File: src/rtl/serial_tx_pkg.sv
// -----------------------------------------------------------------------------
// serial_tx_pkg
// Shared types and width helpers for the serial pattern transmitter.
//   state_t    : transmitter FSM state (IDLE, SHIFT, GAP)
//   cnt_width  : counter width for a modulo-m counter, never narrower than 1
// -----------------------------------------------------------------------------
package serial_tx_pkg;

    typedef enum logic [1:0] {
        IDLE  = 2'd0,
        SHIFT = 2'd1,
        GAP   = 2'd2
    } state_t;

    // A modulo-1 counter still needs one physical bit to exist.
    function automatic int cnt_width(input int modulus);
        return (modulus > 1) ? $clog2(modulus) : 1;
    endfunction

endpackage

File: src/rtl/serial_tx_timer.sv
// -----------------------------------------------------------------------------
// serial_tx_timer
// Modulo-MODULUS up-counter with synchronous clear and count enable.
//   clk      in  clock
//   reset_n  in  asynchronous active-low reset
//   clear    in  force the count to 0 on the next edge (wins over en)
//   en       in  advance the count; wraps to 0 after MODULUS-1
//   tc       out terminal count: count == MODULUS-1
// -----------------------------------------------------------------------------
module serial_tx_timer
    import serial_tx_pkg::*;
#(
    parameter int MODULUS = 2
) (
    input  logic clk,
    input  logic reset_n,
    input  logic clear,
    input  logic en,
    output logic tc
);

    localparam int W = cnt_width(MODULUS);

    logic [W-1:0] count;

    assign tc = (count == W'(MODULUS - 1));

    always_ff @(posedge clk or negedge reset_n) begin
        if (!reset_n) begin
            count <= '0;
        end else if (clear) begin
            count <= '0;
        end else if (en) begin
            count <= tc ? '0 : count + 1'b1;
        end
    end

endmodule

File: src/rtl/serial_tx.sv
// -----------------------------------------------------------------------------
// serial_tx
// Serial pattern transmitter. Accepts an N-bit word over valid/ready and sends
// it LSB first on 'out', each bit held HOLD cycles, followed by GAP cycles of
// forced-low line, then a one-cycle 'done' pulse back in IDLE.
//   clk         in  clock, all state on posedge
//   reset_n     in  asynchronous active-low reset
//   load_valid  in  producer has a word on load_data
//   load_ready  out transmitter can accept a word (IDLE only)
//   load_data   in  word to send, bit 0 first
//   out         out serial line
//   busy        out frame in progress (SHIFT or GAP)
//   done        out one-cycle pulse at frame completion
// -----------------------------------------------------------------------------
module serial_tx #(
    parameter int N    = 64,
    parameter int HOLD = 2,
    parameter int GAP  = 64
) (
    input  logic         clk,
    input  logic         reset_n,
    input  logic         load_valid,
    output logic         load_ready,
    input  logic [N-1:0] load_data,
    output logic         out,
    output logic         busy,
    output logic         done
);

    import serial_tx_pkg::*;

    // The parameter GAP hides the package state literal of the same name, so
    // that state is always written fully qualified in this module.
    localparam int BIT_W = $clog2(N);
    localparam logic [BIT_W-1:0] BIT_LAST = BIT_W'(N - 1);

    state_t           state;
    logic [N-1:0]     shreg;
    logic [BIT_W-1:0] bit_cnt;
    logic             hold_tc;
    logic             gap_tc;

    // Timers sit at 0 outside their own state, so every state entry starts
    // them from a clean count.
    serial_tx_timer #(.MODULUS(HOLD)) hold_cnt (
        .clk     (clk),
        .reset_n (reset_n),
        .clear   (state != SHIFT),
        .en      (state == SHIFT),
        .tc      (hold_tc)
    );

    serial_tx_timer #(.MODULUS(GAP)) gap_cnt (
        .clk     (clk),
        .reset_n (reset_n),
        .clear   (state != serial_tx_pkg::GAP),
        .en      (state == serial_tx_pkg::GAP),
        .tc      (gap_tc)
    );

    // 'out' is registered alongside shreg: on each bit boundary it is loaded
    // with the bit about to become shreg[0], so it always equals shreg[0]
    // while in SHIFT and 0 everywhere else.
    always_ff @(posedge clk or negedge reset_n) begin
        if (!reset_n) begin
            // NOTE: shreg is a plain register, not a memory array, so it is
            // reset with everything else; a reset frame leaves no stale bits.
            state      <= IDLE;
            shreg      <= '0;
            bit_cnt    <= '0;
            out        <= 1'b0;
            busy       <= 1'b0;
            done       <= 1'b0;
            load_ready <= 1'b1;
        end else begin
            // NOTE: non-blocking assignments throughout, so every branch sees
            // the pre-edge values of state, shreg and bit_cnt.
            done <= 1'b0;
            case (state)
                IDLE: begin
                    if (load_valid && load_ready) begin
                        state      <= SHIFT;
                        shreg      <= load_data;
                        bit_cnt    <= '0;
                        out        <= load_data[0];
                        busy       <= 1'b1;
                        load_ready <= 1'b0;
                    end
                end
                SHIFT: begin
                    if (hold_tc) begin
                        shreg <= shreg >> 1;
                        if (bit_cnt == BIT_LAST) begin
                            state   <= serial_tx_pkg::GAP;
                            bit_cnt <= '0;
                            out     <= 1'b0;
                        end else begin
                            bit_cnt <= bit_cnt + 1'b1;
                            out     <= shreg[1];
                        end
                    end
                end
                serial_tx_pkg::GAP: begin
                    if (gap_tc) begin
                        state      <= IDLE;
                        busy       <= 1'b0;
                        load_ready <= 1'b1;
                        done       <= 1'b1;
                    end
                end
                default: begin
                    state      <= IDLE;
                    shreg      <= '0;
                    bit_cnt    <= '0;
                    out        <= 1'b0;
                    busy       <= 1'b0;
                    load_ready <= 1'b1;
                end
            endcase
        end
    end

endmodule

File: config.mk
export PLATFORM = ihp-sg13g2
export DESIGN_NAME = serial_tx
export DESIGN_NICKNAME = d
export VERILOG_FILES = /design/src/rtl/serial_tx_pkg.sv /design/src/rtl/serial_tx_timer.sv /design/src/rtl/serial_tx.sv
export SDC_FILE = /design/constraint.sdc
export NUM_CORES = 1
export LEC_CHECK = 0
export BUFFER_PORTS_ARGS = -buffer_cell sg13g2_buf_2
export CORE_MARGIN = 24
export CORE_UTILIZATION = 45
export CTS_CLUSTER_SIZE = 8
export DETAILED_ROUTE_END_ITERATION = 12
export PLACE_DENSITY = 0.68
export REMOVE_ABC_BUFFERS = 1
export SLEW_MARGIN = 30
export SYNTH_ARGS = -nofsm -noshare
export SYNTH_HDL_FRONTEND = slang
export SYNTH_HIERARCHICAL = 1
export SYNTH_SLANG_ARGS = --single-unit
File: constraint.sdc
create_clock -name clk -period 1.6 [get_ports clk]
set_input_delay 0.16 -clock clk [delete_from_list [all_inputs] [get_ports clk]]
set_output_delay 0.16 -clock clk [all_outputs]
set_load 0.02 [all_outputs]
==> impl_metrics.csv, run 1 <==
group,metric,value,unit
floorplan,core,0.0142,mm²
floorplan,rows,31,
sta,worst_slack,266,ps
critical_path,timing.rr.end,"shreg[38]",
yosys,synth.ff_latch_count,82,
placed_design,placed_area,0.00736,mm²
routing,drtAntennaViolNets,0,
placed_design,io_buffers,70,
routing,avgRoutedWirePerCell,25.2,µm
power,ir_drop,18400,µV
floorplan,num_tap_cells,0,
critical_path,required,1810,ps
sta,hold_viol_final,0,
global_routing,grt_overflow,0,
sta,fin_tns_setup,0,ps
sta,relSlewSlack,0.884,
job,max_cap_violations,0,
floorplan,dieArea,0.0289,mm²
critical_path,reg2reg_depth,6,
sta,drv_fanout,1,
clock_tree,clk_path_buf_depth,2,
routing,wl_metal3,6130,µm
yosys,yosys-mux-area-fraction,0.00271,
placed_design,dp_cells,470,
sta,fin_crit,1330,ps
critical_path,crit_end,"shreg[38]",
routing,wirelength,12700,µm
yosys,ys_seq_area_frac,0.601,
finish,syn_to_final_growth,18.1,%
clock_tree,cts_sinks,82,
global_routing,grt_max_degree,17,
placed_design,place_ws,277,ps
clock_tree,cts_resized,0,
clock_tree,cts_root_buf,"buf_4",
sta,tightest_slew,290,ps
yosys,post-synth-top-area-cell,"dfrbpq_1",
critical_path,reg2reg_slack,270,ps
critical_path,critical_path_arrival,1540,ps
yosys,ys_types,27,
status,violations,"max-fanout violations",
finish,drive_gt1_frac,0.188,
routing,vias,3046,
critical_path,crit_fanout,8,
finish,insertedDiodeCount,0,
routing,initialDrtViolationCount,154,
clock_tree,h-tree-depth,4,
sta,finalSetupViolCount,0,
global_routing,grt_usage,0.0607,
floorplan,die_y,170,µm
yosys,post_synth.cell_area_avg,18.0,µm²
critical_path,r2r-start,"state[0]",
floorplan,start_util,0.470,
routing,avgViaCountPerCell,6.03,
finish,final_core_util,0.555,
sta,period_share,0.834,
power,power_density,848,mW/mm²
clock_tree,cts_buffers,17,
global_routing,grt_pass1_vias,3163,
clock_tree,insertion_delay,330,ps
critical_path,startpoint_type,"flip-flop",
clock_tree,clk_pin_slew_worst_paths,40,ps
floorplan,die_w,170,µm
yosys,synth-simple-area-share,0.193,
sta,holdWs,22.3,ps
finish,layout_common_cells,"nand2_1, dfrbpq_1, buf_2, a22oi_1, buf_1",
yosys,syn_inst,371,
yosys,ys_warn_count,5,
floorplan,io_pins,71,
yosys,synth.top_cell.area_share,0.601,
global_routing,grt_pass1_wl,20100,µm
yosys,syn_area,0.00669,mm²
placed_design,globalplace.congestion,0.504,
yosys,synth_comb_area_leader,"simple AND/OR/NAND/NOR gates",
critical_path,cp-end-kind,"flip-flop",
routing,dr.pass1.iters,4,
sta,rsz0062_at_grt,"no",
critical_path,crit_path_start,"state[0]",
power,finalPower,6.70,mW
routing,drcViolationCount,0,
clock_tree,postCtsSetupBuffers,0,
routing,wl_metal2,6420,µm
finish,fin_nets,560,
yosys,yosys.area_share.xor_xnor,0.0109,
sta,fmax,750,MHz
power,p_leak,438,nW
finish,post-route-cell-area,0.00790,mm²
sta,fin_worst_skew,4.08,ps
routing,routed-wl-metal4,172,µm
yosys,synth_compound_area_frac,0.132,
finish,final_common_cell,"nand2_1",
sta,slew_violations,0,
worst_hold_path,hp-class,"in2reg",
yosys,synth_area_leaders,"dfrbpq_1, nand2_1, a22oi_1",
finish,fin_cells,505,
finish,final.fill_count,779,
clock_tree,cts_tree,"done",
placed_design,hpwl,9720,µm
status,status,"complete, but fails checks",
global_routing,antenna_found_initial,0,
critical_path,worst-setup-path-type,"reg2reg",
clock_tree,ctsHoldBuffers,0,
-- flip-flops by register name (all words and copies together) (netlist names) --
| register | flops |
|---|---|
| load_ready | 1 |
| bit_cnt | 6 |
| gap_cnt/count | 6 |
| state | 2 |
| hold_cnt/tc | 1 |
| done | 1 |
| out | 1 |
| shreg | 63 |
| busy | 1 |
-- synthesized netlist by cell type --
| cell type | instances |
|---|---|
| a21o_1 | 1 |
| a21oi_1 | 4 |
| a22oi_1 | 66 |
| and2_1 | 3 |
| and4_1 | 1 |
| buf_1 | 6 |
| buf_16 | 2 |
| buf_2 | 12 |
| buf_8 | 5 |
| dfrbpq_1 | 82 |
| inv_1 | 6 |
| inv_4 | 1 |
| mux2_1 | 1 |
| nand2_1 | 131 |
| nand2b_2 | 1 |
| nand3_1 | 9 |
| nand3b_1 | 1 |
| nand4_1 | 3 |
| nor2_1 | 11 |
| nor2b_1 | 2 |
| nor3_1 | 1 |
| o21ai_1 | 13 |
| or2_1 | 1 |
| or3_1 | 2 |
| or4_1 | 1 |
| xnor2_1 | 2 |
| xor2_1 | 3 |
-- routing by layer --
layer	up-vias	part of all wire	global-route usage
Metal2	1387	0.50	0.141
Metal5	-	0.0011	0
Metal1	1609	-	-
Metal3	44	0.48	0.105
Metal4	6	0.014	0
-- logic make-up after synthesis --
| family | Yosys count |
|---|---|
| xor+xnor | 5 |
| buf+inv | 32 |
| simple gates | 167 |
| mux | 1 |
| compound gates | 84 |
| flops | 82 |
-- area by class of cell --
| class | instances | area [µm²] | area share |
|---|---|---|---|
| Timing Repair Buffer | 128 | 1100 | 0.140 |
| Clock inverter | 14 | 76.2 | 0.00965 |
| Clock buffer | 17 | 392 | 0.0496 |
| Sequential cell | 82 | 4020 | 0.509 |
| Multi-Input combinational cell | 257 | 2270 | 0.287 |
| Inverter | 7 | 43.5 | 0.00551 |
-- worst min path at each step --
stage / start / to / cells after the start
after floorplan: reset_n / bit_cnt[0] / 0
after global placement: shreg[46] / shreg[46] / 2
after detailed placement: shreg[62] / shreg[62] / 2
after CTS: load_data[60] / shreg[60] / 3
after global routing: load_data[26] / shreg[26] / 3
final: load_data[26] / shreg[26] / 3
-- power breakdown --
| group | total [mW] | switching, mW | internal, mW |
|---|---|---|---|
| Combinational | 1.31 | 0.799 | 0.510 |
| Sequential | 4.07 | 0.270 | 3.80 |
| Clock | 1.33 | 0.546 | 0.779 |
| Total | 6.70 | 1.61 | 5.08 |
-- worst max-delay path, cell delays in order, from the launching register on --
cell and delay [ps]:
dfrbpq_1 250, nor2_1 110, a22oi_1 260, buf_1 220, buf_1 210, nand2_1 110
nand2_1 50
(Power assumes the default switching activity.)
==> inputs of run 2 (changes only) <==
--- a/config.mk
+++ b/config.mk
@@ -5,12 +5,13 @@
 export SDC_FILE = /design/constraint.sdc
 export NUM_CORES = 1
 export LEC_CHECK = 0
+export ABC_AREA = 1
 export BUFFER_PORTS_ARGS = -buffer_cell sg13g2_buf_2
 export CORE_MARGIN = 24
 export CORE_UTILIZATION = 45
 export CTS_CLUSTER_SIZE = 8
 export DETAILED_ROUTE_END_ITERATION = 12
-export PLACE_DENSITY = 0.68
+export PLACE_DENSITY = 0.71
 export REMOVE_ABC_BUFFERS = 1
 export SLEW_MARGIN = 30
 export SYNTH_ARGS = -nofsm -noshare
==> constraint.sdc (replaced) <==
create_clock -name clk -period 1.1 [get_ports clk]
set_input_delay 0.11 -clock clk [delete_from_list [all_inputs] [get_ports clk]]
set_output_delay 0.11 -clock clk [all_outputs]
set_load 0.02 [all_outputs]
==> impl_metrics.csv, run 2 <==
group,metric,value,unit
critical_path,worst-setup-path-type,"reg2reg",
placed_design,globalplace.congestion,0.520,
floorplan,core,0.0143,mm²
floorplan,die_w,171,µm
floorplan,start_util,0.473,
yosys,ys_warn_count,5,
sta,fin_tns_setup,0,ps
sta,rsz0062_at_grt,"yes",
yosys,ys_seq_area_frac,0.592,
finish,final_common_cell,"buf_2",
clock_tree,clk_path_buf_depth,2,
sta,fin_crit,1080,ps
global_routing,antenna_found_initial,0,
worst_hold_path,hp-class,"in2reg",
yosys,post_synth.cell_area_avg,17.5,µm²
finish,drive_gt1_frac,0.245,
power,power.clock.fraction,0.165,
sta,slew_violations,0,
power,power_frac_comb,0.341,
sta,finalSetupViolCount,0,
yosys,synth_compound_area_frac,0.168,
power,p_int,8.63,mW
yosys,yosysMostFrequentCell,"dfrbpq_1",
clock_tree,cts_root_buf,"buf_4",
global_routing,grt_max_degree,17,
sta,holdWs,27.7,ps
clock_tree,clk_pin_slew_worst_paths,30,ps
yosys,synth-simple-area-share,0.135,
global_routing,grt_overflow,0,
yosys,syn_inst,387,
yosys,ys_types,21,
critical_path,critical_path_arrival,1300,ps
yosys,post-synth-top-area-cell,"dfrbpq_1",
critical_path,cp_cell_sequence,"o21ai_1 > nand3_1 > buf_4 > buf_8 > buf_2 > a22oi_1 > nand2_1",
power,switching_share,0.267,
yosys,synth.ff_latch_count,82,
critical_path,cp_slowest_stage_delay,190,ps
critical_path,cp-end-kind,"flip-flop",
yosys,ys_dominant_reg_cell,"dfrbpq_1",
clock_tree,cts_sinks,82,
clock_tree,cts_buffers,17,
status,violations,"max-fanout violations",
routing,avgViaCountPerCell,5.70,
critical_path,startpoint_type,"flip-flop",
power,finalPower,11.8,mW
power,power_density,1250,mW/mm²
clock_tree,h-tree-depth,4,
critical_path,slowest_stage,"dfrbpq_2",
power,switchingPower,3.14,mW
floorplan,io_pins,71,
finish,top_register,"shreg",
yosys,syn_area,0.00679,mm²
floorplan,dieArea,0.0292,mm²
global_routing,grt_pass1_vias,3581,
finish,insertedDiodeCount,0,
finish,layout_common_cells,"buf_2, dfrbpq_1, nand2_1, inv_1, dlygate4sd3_1",
yosys,synth_area_leaders,"dfrbpq_1, a22oi_1, nand2_1",
clock_tree,cts_tree,"done",
routing,avgRoutedWirePerCell,24.3,µm
finish,fin_nets,655,
yosys,yosys.area_share.xor_xnor,0,
global_routing,grt_usage,0.0696,
floorplan,die_y,171,µm
sta,period_share,0.985,
status,status,"complete, but fails checks",
sta,fin_worst_skew,6.31,ps
placed_design,io_buffers,70,
job,max_cap_violations,0,
sta,relSlewSlack,0.905,
critical_path,required,1320,ps
routing,initialDrtViolationCount,188,
sta,tightest_slew,237,ps
power,p_leak,384,nW
global_routing,grt_pass1_wl,23000,µm
critical_path,crit_fanout,8,
floorplan,rows,31,
finish,post-route-cell-area,0.00939,mm²
routing,vias,3421,
routing,drcViolationCount,0,
yosys,synth.top_cell.area_share,0.592,
sta,drv_fanout,1,
clock_tree,insertion_delay,340,ps
routing,drtAntennaViolNets,0,
routing,wirelength,14600,µm
floorplan,num_tap_cells,0,
finish,syn_to_final_growth,38.4,%
placed_design,hpwl,10200,µm
sta,fmax,923,MHz
placed_design,placed_area,0.00764,mm²
yosys,yosys-mux-area-fraction,0,
yosys,synth_comb_area_leader,"compound AO/OA/AOI/OAI gates",
power,ir_drop,31600,µV
finish,top_regs,"shreg: 63 flops, bit_cnt: 6 flops, gap_cnt/count: 6 flops",
routing,dr.pass1.iters,4,
finish,final_core_util,0.655,
finish,largest_reg_flops,63,
power,seq_power_share,0.494,
yosys,synthTopCellsByCount,"dfrbpq_1, nand2_1, a22oi_1",
sta,hold_viol_final,0,
[run 2: worst paths after layout]
path / startpoint / end / slack, ps / cells after the start
worst max-delay path: load_ready / shreg[36] / 20 / 7
worst min-delay path: load_data[1] / shreg[1] / 30 / 3
worst max register to register: load_ready / shreg[36] / 20 / 7
worst min register to register: gap_cnt/count[4] / gap_cnt/count[4] / 290 / 2
min in group asynchronous: reset_n / shreg[57] / 370 / 2
max in group asynchronous: reset_n / shreg[12] / 360 / 4
[run 2: logic make-up after synthesis]
group / Yosys count
AND/OR/NAND/NOR: 114
AO/OA/AOI/OAI: 113
flip-flops: 82
buffers and inverters: 78
[run 2: power by group through the flow]
stage	combinational (mW)	sequential [mW]	clock (mW)
after floorplan	1.58	5.76	0
after global placement	3.15	5.82	0
after detailed placement	3.25	5.84	0
after CTS	3.48	5.80	1.98
after global routing	4.39	5.88	2.10
final	4.01	5.81	1.94
[run 2: worst max-delay path, delay by kind of cell, from the launching register on]
family,cells,cell delay (ps)
and+or+nand+nor,2,200
buffers and inverters,3,290
AOI/OAI and AO/OA,2,280
DFF,1,190
[run 2: cell type report]
type | instances | area, µm²
clock buffer | 17 | 392
timing repair buffer | 203 | 2510
multi-input combinational | 227 | 2070
sequential | 82 | 4020
clock inverter | 14 | 76.2
fill | 706 | 4950
inverter | 57 | 321
[run 2: through the flow]
| step | setup WS (ps) | instances |
|---|---|---|
| after floorplan | -1630 | 366 |
| after global placement | -28.8 | 494 |
| after detailed placement | -82.4 | 494 |
| after CTS | 7.57 | 591 |
| after global routing | -30.2 | 600 |
| final | 16.5 | 600 |
[run 2: metal layers]
layer	vias to the layer above	GRT usage	wire, µm
Metal4	0	0	277
Metal5	-	0	0
Metal2	1581	0.179	8060
Metal3	60	0.107	6260
Metal1	1780	-	-
[run 2: timing repair]
item | 4_1_cts | 5_1_grt
hold buffers | 64 | 0
setup buffers | 2 | 9
hold endpoints to repair | 64 | 0
endpoints found under the setup margin | 54 | 67
pin swaps | 2 | 8
gates resized for setup | 4 | 22
==> inputs of run 3 (changes only) <==
--- a/config.mk
+++ b/config.mk
@@ -9,6 +9,7 @@
 export BUFFER_PORTS_ARGS = -buffer_cell sg13g2_buf_2
 export CORE_MARGIN = 24
 export CORE_UTILIZATION = 45
+export CTS_BUF_LIST = sg13g2_buf_4 sg13g2_buf_8 sg13g2_buf_16
 export CTS_CLUSTER_SIZE = 8
 export DETAILED_ROUTE_END_ITERATION = 12
 export PLACE_DENSITY = 0.71
==> impl_metrics.csv, run 3 (synthesized netlist as in run 2, its figures left out) <==
group,metric,value,unit
status,status,"complete, but fails checks",
status,violations,"max-fanout violations",
power,p_leak,373,nW
finish,largest_reg_flops,63,
placed_design,hpwl,10200,µm
sta,fin_crit,1090,ps
routing,drcViolationCount,0,
routing,vias,3426,
sta,fin_worst_skew,8.42,ps
floorplan,num_tap_cells,0,
floorplan,io_pins,71,
floorplan,start_util,0.473,
global_routing,grt_max_degree,17,
sta,hold_viol_final,0,
worst_hold_path,hp-class,"in2reg",
finish,syn_to_final_growth,44.7,%
sta,fmax,913,MHz
global_routing,grt_pass1_vias,3604,
routing,drtAntennaViolNets,0,
routing,dr.pass1.iters,6,
global_routing,grt_use_metal3,0.108,
placed_design,globalplace.congestion,0.520,
power,finalPower,13.2,mW
floorplan,die_w,171,µm
global_routing,grt_overflow,0,
critical_path,cp-end-kind,"flip-flop",
global_routing,antenna_found_initial,0,
sta,finalSetupViolCount,0,
sta,period_share,0.995,
finish,insertedDiodeCount,0,
floorplan,core,0.0143,mm²
finish,top_register,"shreg",
sta,relSlewSlack,0.869,
finish,top_regs,"shreg: 63 flops, bit_cnt: 6 flops, gap_cnt/count: 6 flops",
sta,tightest_slew,328,ps
global_routing,grt_usage,0.0707,
finish,fin_nets,661,
routing,avgRoutedWirePerCell,24.5,µm
power,switchingPower,3.36,mW
sta,drv_fanout,1,
critical_path,startpoint_type,"flip-flop",
clock_tree,clk_path_buf_depth,2,
power,p_int,9.84,mW
floorplan,die_y,171,µm
finish,fin_cells,606,
power,seq_power_share,0.440,
critical_path,required,1430,ps
power,power_density,1350,mW/mm²
clock_tree,cts_tree,"done",
floorplan,rows,31,
global_routing,grtUsagemetal4,0,
job,max_cap_violations,0,
critical_path,crit_fanout,3,
routing,wirelength,14800,µm
clock_tree,clk_pin_slew_worst_paths,40,ps
routing,initialDrtViolationCount,212,
critical_path,reg2reg_depth,12,
sta,holdWs,106,ps
placed_design,io_buffers,70,
clock_tree,cts_sinks,82,
routing,avgViaCountPerCell,5.65,
global_routing,grt_pass1_wl,23100,µm
worst_hold_path,hold_depth,6,
power,power.clock.fraction,0.246,
floorplan,dieArea,0.0292,mm²
global_routing,gr-usage-metal2,0.183,
finish,final_common_cell,"buf_2",
finish,layout_common_cells,"buf_2, dfrbpq_1, nand2_1, inv_1, dlygate4sd3_1",
critical_path,critical_path_arrival,1430,ps
placed_design,dp_cells,494,
critical_path,worst-setup-path-type,"reg2reg",
power,power_frac_comb,0.313,
clock_tree,cts_buffers,17,
power,ir_drop,23700,µV
sta,rsz0062_at_grt,"yes",
sta,slew_violations,0,
power,switching_share,0.255,
clock_tree,h-tree-depth,4,
global_routing,grt.busiest_layer,"Metal2",
clock_tree,insertion_delay,460,ps
finish,drive_gt1_frac,0.246,
clock_tree,cts_root_buf,"buf_4",
sta,fin_tns_setup,0,ps
==> run 3: cell count changes in the layout (fill, tap and decap cells not counted), sizes merged <==
cell / change
buf: +5
dlygate4sd3: +1
==> run 3: final timing paths <==
kind | end | slack (ps) | start
max | state[0] | 5 | state[0]
min in group asynchronous | shreg[57] | 250 | reset_n
max in group asynchronous | shreg[12] | 470 | reset_n
min reg2reg | gap_cnt/count[4] | 290 | gap_cnt/count[4]
min | shreg[8] | 110 | load_valid
max reg2reg | state[0] | 5 | state[0]
==> run 3: worst max-delay path: stages, from the launching register on <==
cell,delay [ps]
dfrbpq_2,200
buf_8,80
inv_8,20
nor2_2,80
nand2b_2,80
buf_1,80
buf_1,60
buf_1,70
buf_1,70
buf_1,70
buf_1,70
buf_1,70
nand3_1,40
==> run 3: power groups by stage <==
stage | Sequential, mW | Clock [mW] | Combinational [mW]
floorplan | 5.76 | 0 | 1.58
global placement | 5.82 | 0 | 3.15
detailed placement | 5.84 | 0 | 3.25
CTS | 5.80 | 3.29 | 3.46
global route | 5.89 | 3.42 | 4.53
finish | 5.82 | 3.25 | 4.14
==> run 3: per-layer routing <==
metal | vias up | routed length (µm)
Metal5 | - | 0
Metal4 | 0 | 385
Metal3 | 68 | 6200
Metal2 | 1568 | 8240
Metal1 | 1790 | -
==> run 3: final cells by class <==
class,count,area [µm²]
multi-input combinational,227,2070
clock buffer,17,740
inverter,57,328
fill,668,4530
sequential,82,4020
clock inverter,14,76.2
timing repair buffer,209,2570
==> run 3: what timing repair did <==
| item | CTS | global route |
|---|---|---|
| resized for setup | 2 | 28 |
| endpoints found under the hold margin | 65 | 0 |
| setup buffers | 1 | 15 |
| cloned | 0 | 0 |
| endpoints found under the setup margin | 46 | 67 |
| pin swaps | 1 | 9 |
| hold buffers | 65 | 0 |
==> run 3: per-stage QoR <==
stage	instance area [µm²]	worst slack, ps	util
global route	9820	-48.3	0.684
detailed placement	7640	-82.4	0.533
floorplan	6400	-1630	-
finish	9820	5.21	0.684
CTS	9550	4.42	0.666
global placement	7640	-28.8	0.533
